File: src/rtl/step_sequencer_pkg.sv
// Shared sequencer state encoding and stage index constants.
// Imported by the step sequencer and anything that decodes its stage.
package cpu_pkg;

  typedef enum logic [2:0] {
    IDLE,
    RUN,
    WAIT_MEM,
    HALTED,
    ERROR
  } seq_state_t;

  localparam int STG_FETCH = 0;
  localparam int STG_MEM   = 3;

endpackage

File: src/rtl/step_sequencer_if.sv
// Memory handshake between the sequencer and the datapath/memory.
// master = sequencer side, slave = datapath/memory side.
interface step_sequencer_if;

  logic mem_need;
  logic mem_ready;
  logic mem_req;

  modport master (
    input  mem_need,
    input  mem_ready,
    output mem_req
  );

  modport slave (
    output mem_need,
    output mem_ready,
    input  mem_req
  );

endinterface

File: src/rtl/step_sequencer_step_sync.sv
// Step button synchroniser with rising-edge detect.
// One press yields a single one-cycle token.
module step_sync (
  input  logic clk,
  input  logic rst_n,
  input  logic btn,
  output logic token
);

  logic [2:0] sync;

  always_ff @(posedge clk or negedge rst_n) begin
    if (!rst_n) begin
      sync <= '0;
    end else begin
      sync <= {sync[1:0], btn};
    end
  end

  assign token = sync[1] & ~sync[2];

endmodule

File: src/rtl/step_sequencer.sv
// Instruction stage sequencer: free-run or single-step, with
// memory wait states, timeout error and halt-after-instruction.
module step_sequencer
  import cpu_pkg::*;
#(
  parameter int NUM_STAGES = 5,
  parameter logic [NUM_STAGES-1:0] MEM_STAGE_MASK = 5'b01001,
  parameter int AUTO_DIV = 0,
  parameter int MEM_TIMEOUT = 15,
  parameter int CNT_W = 16,
  localparam int STG_W = $clog2(NUM_STAGES)
) (
  input  logic                  clk,
  input  logic                  rst_n,
  input  logic                  is_auto,
  input  logic                  next_stage,
  input  logic                  halt_req,
  step_sequencer_if.master      mem,
  output logic [STG_W-1:0]      stage,
  output logic [NUM_STAGES-1:0] stage_en,
  output logic                  halted,
  output logic                  error,
  output logic [CNT_W-1:0]      instr_count
);

  localparam int PRE_W  = $clog2(AUTO_DIV + 2);
  localparam int WAIT_W = $clog2(MEM_TIMEOUT + 1);
  localparam logic [STG_W-1:0] LAST = STG_W'(NUM_STAGES - 1);

  seq_state_t            state, state_n;
  logic [STG_W-1:0]      stage_n;
  logic [NUM_STAGES-1:0] en_n;
  logic [CNT_W-1:0]      cnt_n;
  logic [PRE_W-1:0]      pre, pre_n;
  logic [WAIT_W-1:0]     wait_cnt, wait_n;
  logic req, req_n;
  logic halted_n, error_n;
  logic hold, hold_n;
  logic auto_q;
  logic token, adv, commit;

  step_sync u_sync (
    .clk   (clk),
    .rst_n (rst_n),
    .btn   (next_stage),
    .token (token)
  );

  assign adv = (state == RUN) &&
               (is_auto ? (pre == PRE_W'(AUTO_DIV)) : token);

  always_comb begin
    state_n  = state;
    stage_n  = stage;
    en_n     = '0;
    req_n    = req;
    halted_n = halted;
    error_n  = error;
    cnt_n    = instr_count;
    hold_n   = hold | halt_req;
    wait_n   = wait_cnt;
    pre_n    = pre;
    commit   = 1'b0;

    // A mode change restarts the prescaler so auto timing is fresh.
    if (is_auto != auto_q) begin
      pre_n = '0;
    end else if (state == RUN && is_auto) begin
      pre_n = adv ? '0 : pre + 1'b1;
    end

    unique case (state)
      IDLE: state_n = RUN;
      RUN: begin
        if (adv) begin
          if (MEM_STAGE_MASK[stage] && mem.mem_need) begin
            state_n = WAIT_MEM;
            req_n   = 1'b1;
            wait_n  = '0;
          end else begin
            commit = 1'b1;
          end
        end
      end
      WAIT_MEM: begin
        if (mem.mem_ready) begin
          req_n  = 1'b0;
          commit = 1'b1;
        end else if (wait_cnt == WAIT_W'(MEM_TIMEOUT - 1)) begin
          state_n = ERROR;
          req_n   = 1'b0;
          error_n = 1'b1;
        end else begin
          wait_n = wait_cnt + 1'b1;
        end
      end
      default: ;
    endcase

    if (commit) begin
      en_n = NUM_STAGES'(1) << stage;
      if (stage == LAST) begin
        stage_n  = STG_W'(STG_FETCH);
        cnt_n    = instr_count + 1'b1;
        state_n  = hold_n ? HALTED : RUN;
        halted_n = hold_n;
      end else begin
        stage_n = stage + 1'b1;
        state_n = RUN;
      end
    end
  end

  always_ff @(posedge clk or negedge rst_n) begin
    if (!rst_n) begin
      state       <= IDLE;
      stage       <= '0;
      stage_en    <= '0;
      req         <= 1'b0;
      halted      <= 1'b0;
      error       <= 1'b0;
      instr_count <= '0;
      hold        <= 1'b0;
      auto_q      <= 1'b0;
      pre         <= '0;
      wait_cnt    <= '0;
    end else begin
      state       <= state_n;
      stage       <= stage_n;
      stage_en    <= en_n;
      req         <= req_n;
      halted      <= halted_n;
      error       <= error_n;
      instr_count <= cnt_n;
      hold        <= hold_n;
      auto_q      <= is_auto;
      pre         <= pre_n;
      wait_cnt    <= wait_n;
    end
  end

  assign mem.mem_req = req;

endmodule
File: src/flat_wrapper.sv
// flat-port wrapper written by rule: the top's interface ports become plain ports
module step_sequencer_flat import cpu_pkg::*;
#(
  parameter int NUM_STAGES = 5,
  parameter logic [NUM_STAGES-1:0] MEM_STAGE_MASK = 5'b01001,
  parameter int AUTO_DIV = 0,
  parameter int MEM_TIMEOUT = 15,
  parameter int CNT_W = 16,
  localparam int STG_W = $clog2(NUM_STAGES)
)
  (clk, rst_n, is_auto, next_stage, halt_req, stage, stage_en, halted, error, instr_count, mem_mem_need, mem_mem_ready, mem_mem_req);
  step_sequencer_if mem_i ();
  input  logic clk;
  input  logic rst_n;
  input  logic is_auto;
  input  logic next_stage;
  input  logic halt_req;
  output logic [STG_W-1:0] stage;
  output logic [NUM_STAGES-1:0] stage_en;
  output logic halted;
  output logic error;
  output logic [CNT_W-1:0] instr_count;
  input wire logic [$bits(mem_i.mem_need)-1:0] mem_mem_need;
  input wire logic [$bits(mem_i.mem_ready)-1:0] mem_mem_ready;
  output wire logic [$bits(mem_i.mem_req)-1:0] mem_mem_req;
  assign mem_i.mem_need = mem_mem_need;
  assign mem_i.mem_ready = mem_mem_ready;
  assign mem_mem_req = mem_i.mem_req;
  step_sequencer #(.NUM_STAGES(NUM_STAGES), .MEM_STAGE_MASK(MEM_STAGE_MASK), .AUTO_DIV(AUTO_DIV), .MEM_TIMEOUT(MEM_TIMEOUT), .CNT_W(CNT_W)) u_core (.clk(clk), .rst_n(rst_n), .is_auto(is_auto), .next_stage(next_stage), .halt_req(halt_req), .mem(mem_i), .stage(stage), .stage_en(stage_en), .halted(halted), .error(error), .instr_count(instr_count));
endmodule
File: config.mk
export PLATFORM = ihp-sg13g2
export DESIGN_NAME = step_sequencer_flat
export DESIGN_NICKNAME = d
export VERILOG_FILES = /design/src/rtl/step_sequencer_pkg.sv /design/src/rtl/step_sequencer_if.sv /design/src/rtl/step_sequencer_step_sync.sv /design/src/rtl/step_sequencer.sv /design/src/flat_wrapper.sv
export SDC_FILE = /design/constraint.sdc
export NUM_CORES = 1
export LEC_CHECK = 0
export BUFFER_PORTS_ARGS = -buffer_cell sg13g2_buf_2
export CAP_MARGIN = 20
export CORE_MARGIN = 18
export CORE_UTILIZATION = 60
export CTS_CLUSTER_DIAMETER = 50
export CTS_CLUSTER_SIZE = 7
export DETAILED_ROUTE_END_ITERATION = 8
export GPL_ROUTABILITY_DRIVEN = 0
export PLACE_DENSITY = 0.93
export RECOVER_POWER = 100
export SKIP_LAST_GASP = 1
export SLEW_MARGIN = 0
export SYNTH_ARGS = -nofsm -noshare
export SYNTH_HDL_FRONTEND = slang
export SYNTH_SLANG_ARGS = --single-unit
File: constraint.sdc
create_clock -name clk -period 1.75 [get_ports clk]
set_clock_uncertainty 0.05 [all_clocks]
set_input_delay 0.175 -clock clk [delete_from_list [all_inputs] [get_ports clk]]
set_output_delay 0.175 -clock clk [all_outputs]
set_load 0.03 [all_outputs]
# --- Yosys cells after proc, flatten, opt, wreduce, memory -nomap -nowiden ---
# Memory sizes are Yosys's and may differ from the RTL's.
# Index checks and enable logic that the tools add are counted.
totals:
  register_bits: 40
  latchBits: 0
  mem_bits_rw: 0
  mem_bits_ro: 8
  inputBits: 7
  out_inout_bits: 27
  word_cells: 79
  mem_count: 1
mem_list:
  columns: ["name", "depth", "word_bits", "read_ports", "rd_ports_with_merged_regs", "write_ports", "line", "text"]
  rows:
  - ["(no name shown)", 8, 1, 1, 0, 0, "step_sequencer.sv:76", "if (MEM_STAGE_MASK[stage] && mem.mem_need) begin"]
classes:
  add_sub_neg: 4
  mul: 0
  n_div: 0
  magnitude_cmp: 1
  n_eq_ne: 14
  shift: 1
  muxes: 29
  n_bitwise: 5
  reduce_logical: 12
ops:
  columns: ["op", "n"]
  rows:
  - ["$mux W3", 7]
  - ["$add A16 B1 Y16 const B", 1]
  - ["$mux W4", 4]
  - ["$mux W1", 12]
  - ["$reduce_and A5 Y1", 2]
  - ["$ne A3 B2 Y1 const B", 3]
  - ["$pmux W3 S3", 1]
  - ["$pmux W4 S2", 1]
  - ["$ne A2 B2 Y1 const B", 3]
  - ["$ne A3 B1 Y1 const B", 2]
  - ["$mux W5", 1]
  - ["$shl A1 B3 Y5 const A", 1]
  - ["$add A4 B1 Y4 const B", 1]
  - ["$eq A4 B4 Y1 const B", 1]
  - ["$lt A3 B4 Y1 const B", 1]
  - ["$pmux W1 S2", 2]
  - ["$reduce_and A4 Y1", 1]
  - ["$reduce_bool A2 Y1", 2]
  - ["$reduce_bool A4 Y1", 1]
  - ["$add A3 B1 Y3 const B", 1]
  - ["$eq A3 B1 Y1 const B", 1]
  - ["$eq A3 B2 Y1 const B", 1]
  - ["$eq A3 B3 Y1 const B", 1]
  - ["$logic_and A1 B1 Y1", 3]
  - ["other kinds (10)", 12]

# --- Logic depth before layout (Yosys ltp) ---
# Gate-level depths: netlist of the first run.
logic_depth:
  ltp_word: 8
  mapped_depth: 7
  depth_no_buf: 5

# --- Cells and area by module ---
# A second synthesis of the first run with hierarchy kept.
unflattened:
  hier_cells: 179
  hier_area_um2: 3483.6
modules_own_cells:
  columns: ["mod", "n_inst", "cells_per_inst", "area_per_inst_um2", "seq_area_each_um2"]
  rows:
  - ["step_sequencer", 1, 175, 3323.9, 1812.6]
  - ["step_sync", 1, 4, 159.7, 147.0]

# --- Least setup slack after synthesis of the first run ---
# Ideal clock, no wire load.
synth_path:
  kind: "reg2reg"
  startpoint: "register u_core.stage[0]"
  endpoint: "register u_core.stage[0]"
  setup_ps: 124
  arrival_time_ps: 1039
  required_time_ps: 1576
  setup_slack_ps: 537
  path_stages_with_launch: 6
  n_path_buf: 0
  period_less_slack_ps: 1213
  path_cell_list: "dfrbpq_1 -> nor2b_2 -> or4_2 -> and3_1 -> nor2_2 -> mux2_1"
synth_between:
  elab_chain_cells: 6
  word_cells_on_any_way: 9
  classes_between: "add/sub (1); eq/ne (1); mux (5); reduce/logical (1); memory (1)"
synth_lines:
  columns: ["item", "line", "text"]
  rows:
  - ["from (decl)", "step_sequencer.sv:19", "output logic [STG_W-1:0] stage,"]
  - ["from (signal assigned)", "step_sequencer.sv:129", "stage <= stage_n;"]
  - ["$mem_v2 Z8 W1", null, null]
  - ["$mux W1 (implied by the code)", "step_sequencer.sv:76", null]
  - ["$logic_and A1 B1 Y1", "step_sequencer.sv:76", null]
  - ["$mux W1", "step_sequencer.sv:76", null]
  - ["$mux W1", "step_sequencer.sv:75", "if (adv) begin"]
  - ["$pmux W1 S2", "step_sequencer.sv:72", "unique case (state)"]
# Parallel ways exist; a longest one is shown, timed or not. The select of a mux whose other input is x is not followed.
# A chain may end at the register's enable or synchronous reset.

# --- Worst setup path in the final report of the first run ---
layout_path:
  startpoint: "register u_core.instr_count[1]"
  endpoint: "register u_core.instr_count[4]"
layout_between:
  elab_chain_cells: 1
layout_lines:
  columns: ["item", "line", "text"]
  rows:
  - ["from (decl)", "step_sequencer.sv:23", "output logic [CNT_W-1:0] instr_count"]
  - ["from (signal assigned)", "step_sequencer.sv:134", "instr_count <= cnt_n;"]
  - ["$add A16 B1 Y16", "step_sequencer.sv:104", "cnt_n = instr_count + 1'b1;"]
# No other way between the ends.

==> metrics.md, run 1 <==
| Metric | Value |
|---|---|
| Run status | `complete, no violations` |
| Synth warn | `1` |
| Final Util | `0.7095` |
| Clk root buf | `buf_4` |
| Min-Delay Startpoint | `is_auto` |
| Synthesized area | `between 3000 and 4000 um^2` |
| FF-to-FF path depth | `6` |
| Tapcell Cnt | `0` |
| Yosys cell types | `32` |
| Cell row count | `19` |
| Setup violations, final | `0` |
| DPL Wire Length | `between 4 and 5 mm` |
| Combinational Power Share | `0.235` |
| CP max stage cell | `dfrbpq_1` |
| Top sig layer | `Metal5` |
| Required @ worst endpoint | `~1.8 ns` |
| First-pass DRT Iterations | `4` |
| I/O pins | `34` |
| Initial antenna violation count | `0` |
| Unrepaired setup endpoints after global routing | `no` |
| Hold Path Stages | `1` |
| Detailed Route WL | `5.293 mm` |
| Clock tree buffer depth | `2` |
| Int Pwr | `roughly 1.9 mW` |
| Max-slew headroom | `0.8338` |
| Crit path buf inv count | `1` |
| Family with the most delay on the worst path | `simple AND/OR/NAND/NOR gates` |
| Fmax | `approximately 730 MHz` |
| Syn Nets | `roughly 190` |
| Largest net degree at the start of global routing | `9` |
| Postcts setup bufs | `0` |
| Critical path fanouts, max | `8` |
| Fin. max-slew vios | `0` |
| Vias | `1432` |
| Crit Path Class | `register to register` |
| # DRC | `0` |
| CP startpoint | `u_core.instr_count[1]` |
| Gr ovfl total | `0` |
| CP Launch Type | `register` |
| Post-DRT Antenna Nets | `0` |
| Overall die area | `roughly 12000 um^2` |
| Sw power | `a little under 700 uW` |
| CTS resizes | `0` |
| Pins over their fanout limit | `0` |
| Core Box Area | `around 5400 um^2` |
| CTS tree | `built` |
| Sequential area share after synthesis | `0.5723` |
| First-pass GRT wire length | `slightly below 9 mm` |
| DR vias/cell | `6.172` |
| Vias in the first global route | `1443` |
| Worst IR drop on VDD | `between 0.004 and 0.005 V` |
| Synthesized area per cell | `approximately 19 um^2` |
| Clock transition at the registers of the reported paths | `~0.05 ns` |
| FF-to-FF End | `u_core.instr_count[4]` |
| Chip width | `approximately 110 um` |
| Fin crit period | `between 1 and 1.5 ns` |
| Part of the power in the clock network | `0.147` |
| Crit-path cells | `and2_1 -> nand4_1 -> nor3_2 -> buf_1 -> o21ai_1 -> xnor2_1` |
| Gate Count Post-Synth | `182` |
| Sw frac | `0.2721` |
| # diodes | `0` |
| Die Ht | `between 100 and 150 um` |
| Reg2Reg Launch Point | `u_core.instr_count[1]` |
| CTS buffer count | `9` |
| Sequential share of power | `0.618` |
| WHS Endpoint | `u_core.auto_q` |
| Metal4 WL | `between 150 and 200 um` |
| Final nets | `roughly 240` |
| WL/cell | `~23 um` |
| Leakage | `~110 nW` |
| DR WL Metal3 | `2.194 mm` |
| Slew of the pin with the lowest slew margin | `approximately 0.42 ns` |
| Setup tns final | `0 ns` |
| Fraction of layout cells with a size suffix above 1 | `0.09483` |
| Clock sink total | `40` |
| Area Growth Syn to Fin | `11.45%` |
| Max-capacitance violation count | `0` |
| Worst-Skew Late Latency | `between 0.2 and 0.25 ns` |
| R2R Setup Slk | `around 0.38 ns` |
| Crit end category | `register` |
| Starting density of the core | `0.6366` |
| HP Class | `primary input to register` |
| Seq cells post-synth | `40` |
| Routed Metal2 length | `slightly below 3 mm` |
| # port buffers | `33` |
| WP data arrival | `1.41 ns` |
| Post-route clock period utilization | `0.7812` |
| Power Dens Cells | `roughly 670 nW/um^2` |
| GRT Total Usage | `0.06400` |
| Final hold violations | `0` |
| First DRT Iteration DRCs | `between 100 and 150` |
| Max incr delay on CP | `0.23 ns` |
| H-Tree Depth | `3` |
-- metal layers --
layer | GRT usage | up-vias
Metal1 | - | 760
Metal2 | 0.1705 | 623
Metal3 | 0.09517 | 47
Metal4 | 0 | 2
Metal5 | 0 | -
-- power by group through the flow --
stage	Combinational [mW]	Clock [mW]	Sequential, mW
final	0.599	0.376	1.58
after global routing	0.663	0.420	1.60
after CTS	0.638	0.387	1.58
after detailed placement	0.634	0	1.59
after global placement	0.613	0	1.58
after floorplan	0.329	0	1.68
-- repair_timing --
action                                 CTS  global route
endpoints found under the hold margin    1             0
setup endpoints to repair                0             0
hold buffers                             1             0
-- cells in the final DEF, fill, tap and decap left out, types with 2 or more instances in the layout --
master,n
a21o_1,2
a21oi_1,5
and2_1,6
and3_1,4
and4_1,4
buf_1,41
buf_2,4
buf_4,9
dfrbpq_1,40
inv_1,13
nand2_1,6
nand2b_1,2
nand3_1,11
nand4_1,3
nor2_1,9
nor2_2,3
nor2b_1,3
nor3_1,8
nor4_1,3
o21ai_1,27
xnor2_1,16
xor2_1,3
-- worst register-to-register path: stages (launching register included) --
cell	delay [ns]
dfrbpq_1	0.23
and2_1	0.11
nand4_1	0.18
nor3_2	0.20
buf_1	0.21
o21ai_1	0.13
xnor2_1	0.12
-- state kept, by name, indices dropped and copies added, names as in the netlist --
| name | flops |
|---|---|
| u_core.auto_q | 1 |
| u_core.error | 1 |
| u_core.halted | 1 |
| u_core.hold | 1 |
| u_core.instr_count | 16 |
| u_core.mem.mem_req | 1 |
| u_core.pre | 1 |
| u_core.stage | 3 |
| u_core.stage_en | 5 |
| u_core.state | 3 |
| u_core.u_sync.sync | 3 |
| u_core.wait_cnt | 4 |
-- how the worst max path moves through the flow --
| stage | to | slack [ns] | depth (start not counted) |
|---|---|---|---|
| after floorplan | u_core.stage[0] | 0.54 | 5 |
| after global placement | u_core.instr_count[8] | 0.49 | 6 |
| after detailed placement | u_core.instr_count[10] | 0.43 | 6 |
| after CTS | u_core.instr_count[4] | 0.37 | 6 |
| after global routing | u_core.instr_count[4] | 0.24 | 6 |
| final | u_core.instr_count[4] | 0.38 | 6 |
-- cells by family after synthesis --
group / share of synthesized area
AO/OA/AOI/OAI: 0.09697
XOR/XNOR: 0.08055
multiplexers: 0.01113
flip-flops: 0.5723
AND/OR/NAND/NOR: 0.1950
buffers and inverters: 0.04399
-- through the flow --
| step | hold WS [ns] | setup WS, ns | power [mW] | instances | instance area [um^2] |
|---|---|---|---|---|---|
| floorplan | 0.1336 | 0.5374 | 2.013 | 182 | 3424 |
| detailed placement | 0.1365 | 0.4253 | 2.221 | 222 | 3741 |
| global placement | 0.1354 | 0.4878 | 2.191 | 222 | 3741 |
| CTS | 0.02328 | 0.3737 | 2.602 | 232 | 3888 |
| global route | 0.05036 | 0.2405 | 2.679 | 232 | 3816 |
| finish | 0.06047 | 0.3829 | 2.552 | 232 | 3816 |
-- final cells by class --
cell class / count / area (um^2)
flip-flops and latches: 40 / 1960
repair buffers: 46 / 350.2
clock buffers: 9 / 130.6
inverters: 14 / 78.02
fillers: 268 / 1562
multi-input cells: 123 / 1297
-- cell usage after synthesis --
library cell	number	area, um^2
buf_8	1	23.59
inv_1	12	65.32
nand2_1	6	43.55
a21oi_1	4	36.29
inv_2	2	14.52
or2_1	1	9.072
nor2_1	8	58.06
a21oi_2	1	14.52
and4_1	4	58.06
nor2_2	4	43.55
buf_2	2	18.14
and2_1	6	54.43
nor3_1	7	63.50
nand2b_1	2	18.14
nor2b_2	1	12.70
nor3_2	2	32.66
xor2_1	3	43.55
a22oi_1	1	10.85
buf_4	2	29.03
xnor2_1	16	232.2
nor2b_1	3	27.22
mux2_1	1	18.14
and3_1	4	50.80
nand4_1	3	32.66
a21o_1	2	25.40
nand3_1	11	99.79
nand2b_2	1	14.52
dfrbpq_1	40	1960
o21ai_1	27	244.9
or4_2	1	16.33
mux2_2	1	19.96
nor4_1	3	32.66
No activity file was read; power rests on OpenSTA's default activity.
==> run 2, diff against run 1 <==
CORE_UTILIZATION = 55   (was 60)
PLACE_DENSITY = 0.86   (was 0.93)
clock period = 1.3 ns   (was 1.75 ns; I/O delays follow)
==> run 2 against run 1 <==
  * Non-clock buffer count increased by 8
  * Power increased by 35%
  * Cell area increased by 2.5%
  * Utilization decreased by 4.8 points
==> metrics.md, run 2 (same netlist as run 1, synthesis figures left out) <==
| Metric | Value |
|---|---|
| Run status | `complete, no violations` |
| Max-slew headroom | `0.8895 (+0.05562)` |
| # DRC | `0 (unchanged)` |
| I/O pins | `34 (unchanged)` |
| FF-to-FF path depth | `5 (-1)` |
| Crit-path cells | `dlygate4sd3_1 -> buf_1 -> mux2_2 -> nor3_2 -> buf_2 -> o21ai_1 -> xnor2_1` |
| Leakage | `141.9 nW (+24%)` |
| Tapcell Cnt | `0 (unchanged)` |
| WL/cell | `22.35 um (-2.1%)` |
| CTS tree | `built` |
| Final hold violations | `0 (unchanged)` |
| Overall die area | `13200 um^2 (+6.1%)` |
| H-Tree Depth | `3 (unchanged)` |
| CP Depth | `7 (+1)` |
| Fin. max-slew vios | `0 (unchanged)` |
| Most frequent cells in the layout | `buf_1, dfrbpq_1, o21ai_1` |
| Clk root buf | `buf_4` |
| GR Metal3 Demand/Resource | `0.09505 (-0.0001182)` |
| First DRT Iteration DRCs | `178 (+60%)` |
| Starting density of the core | `0.5788 (-0.05781)` |
| Die Ht | `114.9 um (+3.0%)` |
| HP Class | `primary input to register` |
| Post-route clock period utilization | `0.9697` |
| Clock tree buffer depth | `2 (unchanged)` |
| Crit end category | `register` |
| Vias | `1449 (+1.2%)` |
| Pins over their fanout limit | `0 (unchanged)` |
| GR Util Metal2 | `0.1594 (-0.01109)` |
| Fmax | `~800 MHz` |
| Vias in the first global route | `1463 (+1.4%)` |
| Post-placement cell area | `3787 um^2 (+1.2%)` |
| Area Growth Syn to Fin | `14.20%` |
| Top Registers | `u_core.instr_count (16), u_core.stage_en (5), u_core.wait_cnt (4)` |
| Setup violations, final | `0 (unchanged)` |
| Critical path fanouts, max | `8 (unchanged)` |
| Initial antenna violation count | `0 (unchanged)` |
| Unrepaired setup endpoints after global routing | `yes` |
| Reg area | `1960 um^2 (unchanged)` |
| Worst-Skew Late Latency | `0.22 ns (about the same)` |
| Slew of the pin with the lowest slew margin | `0.2772 ns (-0.1395 ns)` |
| CP Launch Type | `primary input` |
| Clock sink total | `40 (unchanged)` |
| Min setup slack post-route | `0.03938 ns (-0.3435 ns)` |
| Fin crit period | `1.261 ns` |
| Reg with most FFs | `u_core.instr_count` |
| Crit Path Class | `primary input to register` |
| DR vias/cell | `6.038 (-2.2%)` |
| Commonest non-fill, non-tap cell in the layout | `buf_1` |
| Chip width | `114.9 um (+3.0%)` |
| Required @ worst endpoint | `1.35 ns (-0.45 ns)` |
| Busiest metal layer after global routing | `Metal2` |
| Core Box Area | `5915 um^2 (+10%)` |
| Family with the most delay on the worst path | `buffers and inverters` |
| WP data arrival | `1.31 ns (-0.10 ns)` |
| Worst IR drop on VDD | `0.009735 V (+110%)` |
| Largest net degree at the start of global routing | `9 (unchanged)` |
| Power Dens Cells | `881.3 nW/um^2 (+32%)` |
| First-pass DRT Iterations | `4 (unchanged)` |
| Clock transition at the registers of the reported paths | `0.04 ns (about the same)` |
| Design Area, Final | `3910 um^2 (+2.5%)` |
| Max FFs per register | `16 (unchanged)` |
| First-pass GRT wire length | `8.719 mm (-0.57%)` |
| # diodes | `0 (unchanged)` |
| Gr ovfl total | `0 (unchanged)` |
| GRT Total Usage | `0.06171 (-0.002287)` |
| GR Layer Usage Metal4 | `0 (unchanged)` |
| CTS buffer count | `9 (unchanged)` |
| Max incr delay on CP | `0.35 ns (+0.12 ns)` |
| Fillers | `315 (+18%)` |
| DPL Wire Length | `4.058 mm (-0.27%)` |
| CP max stage cell | `dlygate4sd3_1` |
| Post-DRT Antenna Nets | `0 (unchanged)` |
| Detailed Route WL | `5.363 mm (+1.3%)` |
| Final nets | `249 (+3.3%)` |
| # port buffers | `33 (unchanged)` |
| Cell row count | `20 (+1)` |
| Max-capacitance violation count | `0 (unchanged)` |
| Dpl ws | `0.08473 ns (-0.3406 ns)` |
| Crit path buf inv count | `3 (+2)` |
| Fraction of layout cells with a size suffix above 1 | `0.1083 (+0.01351)` |
| Hold Path Stages | `2 (+1)` |
| Multi-input gate area | `1305 um^2 (+0.56%)` |
[run 2: changes by cell type in the layout (fill, tap and decap cells not counted), sizes merged]
cell / change
buf: +7
dlygate4sd3: +1
[run 2: worst reg2reg max path, delay by kind of cell (launching register included)]
kind	cells	stage delay [ns]
and+or+nand+nor	4	0.62
DFF	1	0.24
muxes	1	0.19
[run 2: metrics by stage]
stage | std cells | TNS [ns] | utilization | total power [mW] | hold slack [ns]
6_report | 240 | 0 | 0.6610 | 3.446 | 0.05134
3_3_place_gp | 226 | 0 | 0.6402 | 2.968 | 0.1372
3_5_place_dp | 226 | 0 | 0.6402 | 2.995 | 0.1350
4_1_cts | 237 | 0 | 0.6678 | 3.505 | 0.05046
2_1_floorplan | 182 | 0 | - | 2.710 | 0.1122
5_1_grt | 240 | -0.03012 | 0.6610 | 3.638 | 0.04486
[run 2: path summary, 6_finish.rpt]
path / endpoint / slack [ns] / from
setup / recovery: u_core.instr_count[5] / 0.04 / is_auto
hold / removal: u_core.hold / 0.05 / halt_req
setup reg to reg: u_core.stage[0] / 0.09 / u_core.stage[0]
hold reg to reg: u_core.u_sync.sync[1] / 0.14 / u_core.u_sync.sync[0]
max in group asynchronous: u_core.stage[2] / 0.57 / rst_n
min in group asynchronous: u_core.wait_cnt[2] / 0.15 / rst_n
[run 2: final cells by class]
type                       instances  area share
clock buffer                       9     0.03341
inverter                          14     0.02042
multi-input combinational        123      0.3336
sequential                        40      0.5012
timing repair buffer              54      0.1114
[run 2: power breakdown]
group	total (mW)	internal, mW	switching, mW
Sequential	2.10	1.96	0.140
Clock	0.502	0.253	0.248
Combinational	0.843	0.305	0.539
[run 2: timing repair]
action,in CTS,in global routing
hold endpoints to repair,2,0
setup buffers,0,3
hold buffers,2,0
gates resized for setup,0,1
setup endpoints to repair,0,9
[run 2: metal layers]
layer	routed length [um]	part of all wire
Metal2	2809	0.52
Metal3	2321	0.43
Metal4	232	0.043
Metal5	0	0
==> run 3, diff against run 2 <==
CORE_UTILIZATION = 57   (was 55)
CTS_BUF_LIST = sg13g2_buf_4 sg13g2_buf_8   (was unset)
PLACE_DENSITY = 0.89   (was 0.86)
==> run 3 against run 2 <==
  * Largest cell class unchanged
  * Register-to-register slack barely moved
  * Count of clock-buffer cells in the layout did not move
  * Global-route usage rose by 0.45 points
  * Combinational power fell by 1%
  * Worst setup slack improved by 0.050 ns
  * Utilization rose by 1.4 points
==> metrics.md, run 3 (same netlist as run 1, synthesis figures left out) <==
| Metric | Value |
|---|---|
| First DRT Iteration DRCs | `115 (-35%)` |
| First-pass GRT wire length | `9.172 mm (+5.2%)` |
| Fin crit period | `1.210 ns (-0.05017 ns)` |
| Commonest non-fill, non-tap cell in the layout | `buf_1` |
| Dpl ws | `0.09099 ns (+0.006260 ns)` |
| Leakage | `136.9 nW (-3.5%)` |
| DPL Wire Length | `4.347 mm (+7.1%)` |
| WHS | `0.03142 ns (-0.01992 ns)` |
| Non-filler instance count after layout | `239 (-0.42%)` |
| Initial antenna violation count | `0 (unchanged)` |
| Max-slew headroom | `0.8982 (+0.008704)` |
| Fin. max-slew vios | `0 (unchanged)` |
| Sw frac | `0.2719 (+0.003011)` |
| Reg2Reg Launch Point | `u_core.stage[0]` |
| Max FFs per register | `16 (unchanged)` |
| Min-Delay Startpoint | `halt_req` |
| WL/cell | `23.14 um (+3.5%)` |
| Core Box Area | `5806 um^2 (-1.8%)` |
| Clock tree buffer depth | `2 (unchanged)` |
| Final nets | `248 (-0.40%)` |
| CTS tree | `built` |
| Sw power | `938.4 uW (+1.3%)` |
| Setup tns final | `0 ns (unchanged)` |
| Detailed Route WL | `5.530 mm (+3.1%)` |
| Tapcell Cnt | `0 (unchanged)` |
| Worst-Skew Late Latency | `0.22 ns (about the same)` |
| Setup violations, final | `0 (unchanged)` |
| Most frequent cells in the layout | `buf_1, dfrbpq_1, o21ai_1` |
| Hold Path Stages | `2 (unchanged)` |
| I/O pins | `34 (unchanged)` |
| Post-route clock period utilization | `0.9311 (-0.03859)` |
| Clk root buf | `buf_4` |
| Vias | `1482 (+2.3%)` |
| Gr ovfl total | `0 (unchanged)` |
| Fmax | `826.1 MHz (+4.1%)` |
| Part of the power in the clock network | `0.148 (+0.002)` |
| CP max stage cell | `dlygate4sd3_1` |
| Vias in the first global route | `1472 (+0.62%)` |
| Int Pwr | `2.513 mW (-0.27%)` |
| Crit end category | `register` |
| Sequential share of power | `0.610 (about the same)` |
| Post-DRT Antenna Nets | `0 (unchanged)` |
| Max incr delay on CP | `0.34 ns (about the same)` |
| Overall die area | `12880 um^2 (-2.4%)` |
| # diodes | `0 (unchanged)` |
| Cell row count | `20 (unchanged)` |
| Combinational Power Share | `0.242 (-0.003)` |
| Slew of the pin with the lowest slew margin | `0.2554 ns (-0.02182 ns)` |
| # port buffers | `33 (unchanged)` |
| FF-to-FF End | `u_core.stage[0]` |
| Pins over their fanout limit | `0 (unchanged)` |
| CP Launch Type | `primary input` |
| Power Dens Cells | `881.0 nW/um^2 (about the same)` |
| Die Ht | `113.5 um (-1.2%)` |
| CTS buffer count | `9 (unchanged)` |
| HP Class | `primary input to register` |
| Reg with most FFs | `u_core.instr_count` |
| Unrepaired setup endpoints after global routing | `no` |
| Critical path fanouts, max | `8 (unchanged)` |
| WHS Endpoint | `u_core.hold` |
| Postcts setup bufs | `0 (unchanged)` |
| First-pass DRT Iterations | `4 (unchanged)` |
| Area Growth Syn to Fin | `14.41%` |
| Crit-path cells | `dlygate4sd3_1 -> buf_2 -> mux2_2 -> nor3_2 -> buf_4 -> o21ai_1 -> xnor2_1` |
| Run status | `complete, no violations` |
| Required @ worst endpoint | `1.36 ns (about the same)` |
| Crit Path Class | `primary input to register` |
| R2R Setup Slk | `0.10 ns (about the same)` |
| Worst IR drop on VDD | `0.006694 V (-31%)` |
| Clock sink total | `40 (unchanged)` |
| GRT Total Usage | `0.06617 (+0.004454)` |
| Final Total Pwr | `3.451 mW (+0.14%)` |
| # DRC | `0 (unchanged)` |
| Fraction of layout cells with a size suffix above 1 | `0.1130 (+0.004637)` |
| Top Registers | `u_core.instr_count (16), u_core.stage_en (5), u_core.wait_cnt (4)` |
| Cells after DPL | `228 (+0.88%)` |
| FF-to-FF path depth | `5 (unchanged)` |
| H-Tree Depth | `3 (unchanged)` |
| Largest net degree at the start of global routing | `9 (unchanged)` |
| Final hold violations | `0 (unchanged)` |
| Max-capacitance violation count | `0 (unchanged)` |
| Starting density of the core | `0.5897 (+0.01085)` |
| DR vias/cell | `6.201 (+2.7%)` |
| Chip width | `113.5 um (-1.2%)` |
| WP data arrival | `1.27 ns (-0.04 ns)` |
| Clock transition at the registers of the reported paths | `0.04 ns (about the same)` |
| Min setup slack post-route | `0.08955 ns (+0.05017 ns)` |
==> run 3: power groups by stage <==
stage / Clock, mW / Combinational [mW] / Sequential, mW
2_1_floorplan: 0 / 0.443 / 2.27
3_3_place_gp: 0 / 0.854 / 2.12
3_5_place_dp: 0 / 0.872 / 2.13
4_1_cts: 0.528 / 0.881 / 2.11
5_1_grt: 0.573 / 0.930 / 2.13
6_report: 0.512 / 0.834 / 2.10
==> run 3: area by class of cell <==
cell class,instances,area [um^2]
flip-flops and latches,40,1960
fillers,298,1889
multi-input cells,123,1314
repair buffers,53,435.5
clock buffers,9,130.6
inverters,14,78.02
==> run 3: timing repair <==
item	4_1_cts	5_1_grt
setup endpoints to repair	0	10
hold buffers	2	0
hold endpoints to repair	2	0
gates resized for setup	0	3
==> run 3: stage by stage <==
step | utilization | cell area, um^2
2_1_floorplan | - | 3424
3_3_place_gp | 0.6550 | 3803
3_5_place_dp | 0.6550 | 3803
4_1_cts | 0.6831 | 3966
5_1_grt | 0.6747 | 3917
6_report | 0.6747 | 3917
==> run 3: worst max-delay path by stage <==
stage | startpoint | endpoint | cells after the start
after floorplan | u_core.stage[0] | u_core.stage[0] | 5
after CTS | is_auto | u_core.instr_count[9] | 7
final | is_auto | u_core.instr_count[9] | 7
after global routing | is_auto | u_core.instr_count[9] | 7
after global placement | u_core.stage[0] | u_core.instr_count[15] | 6
after detailed placement | u_core.stage[0] | u_core.instr_count[9] | 6
==> run 3: critical path, delay by kind of cell <==
kind,cells,cell delay [ns]
XOR/XNOR,1,0.10
AO/OA/AOI/OAI,1,0.09
AND/OR/NAND/NOR,1,0.13
buffers and inverters,3,0.61
multiplexers,1,0.21
==> run 3: routing by layer <==
metal   wire, um  vias to the layer above  global-route usage
Metal2      2887                      657              0.1731
Metal3      2369                       51              0.1005
Metal4       273                        0                   0
Metal5         0                        -                   0
Metal1         -                      774                   -
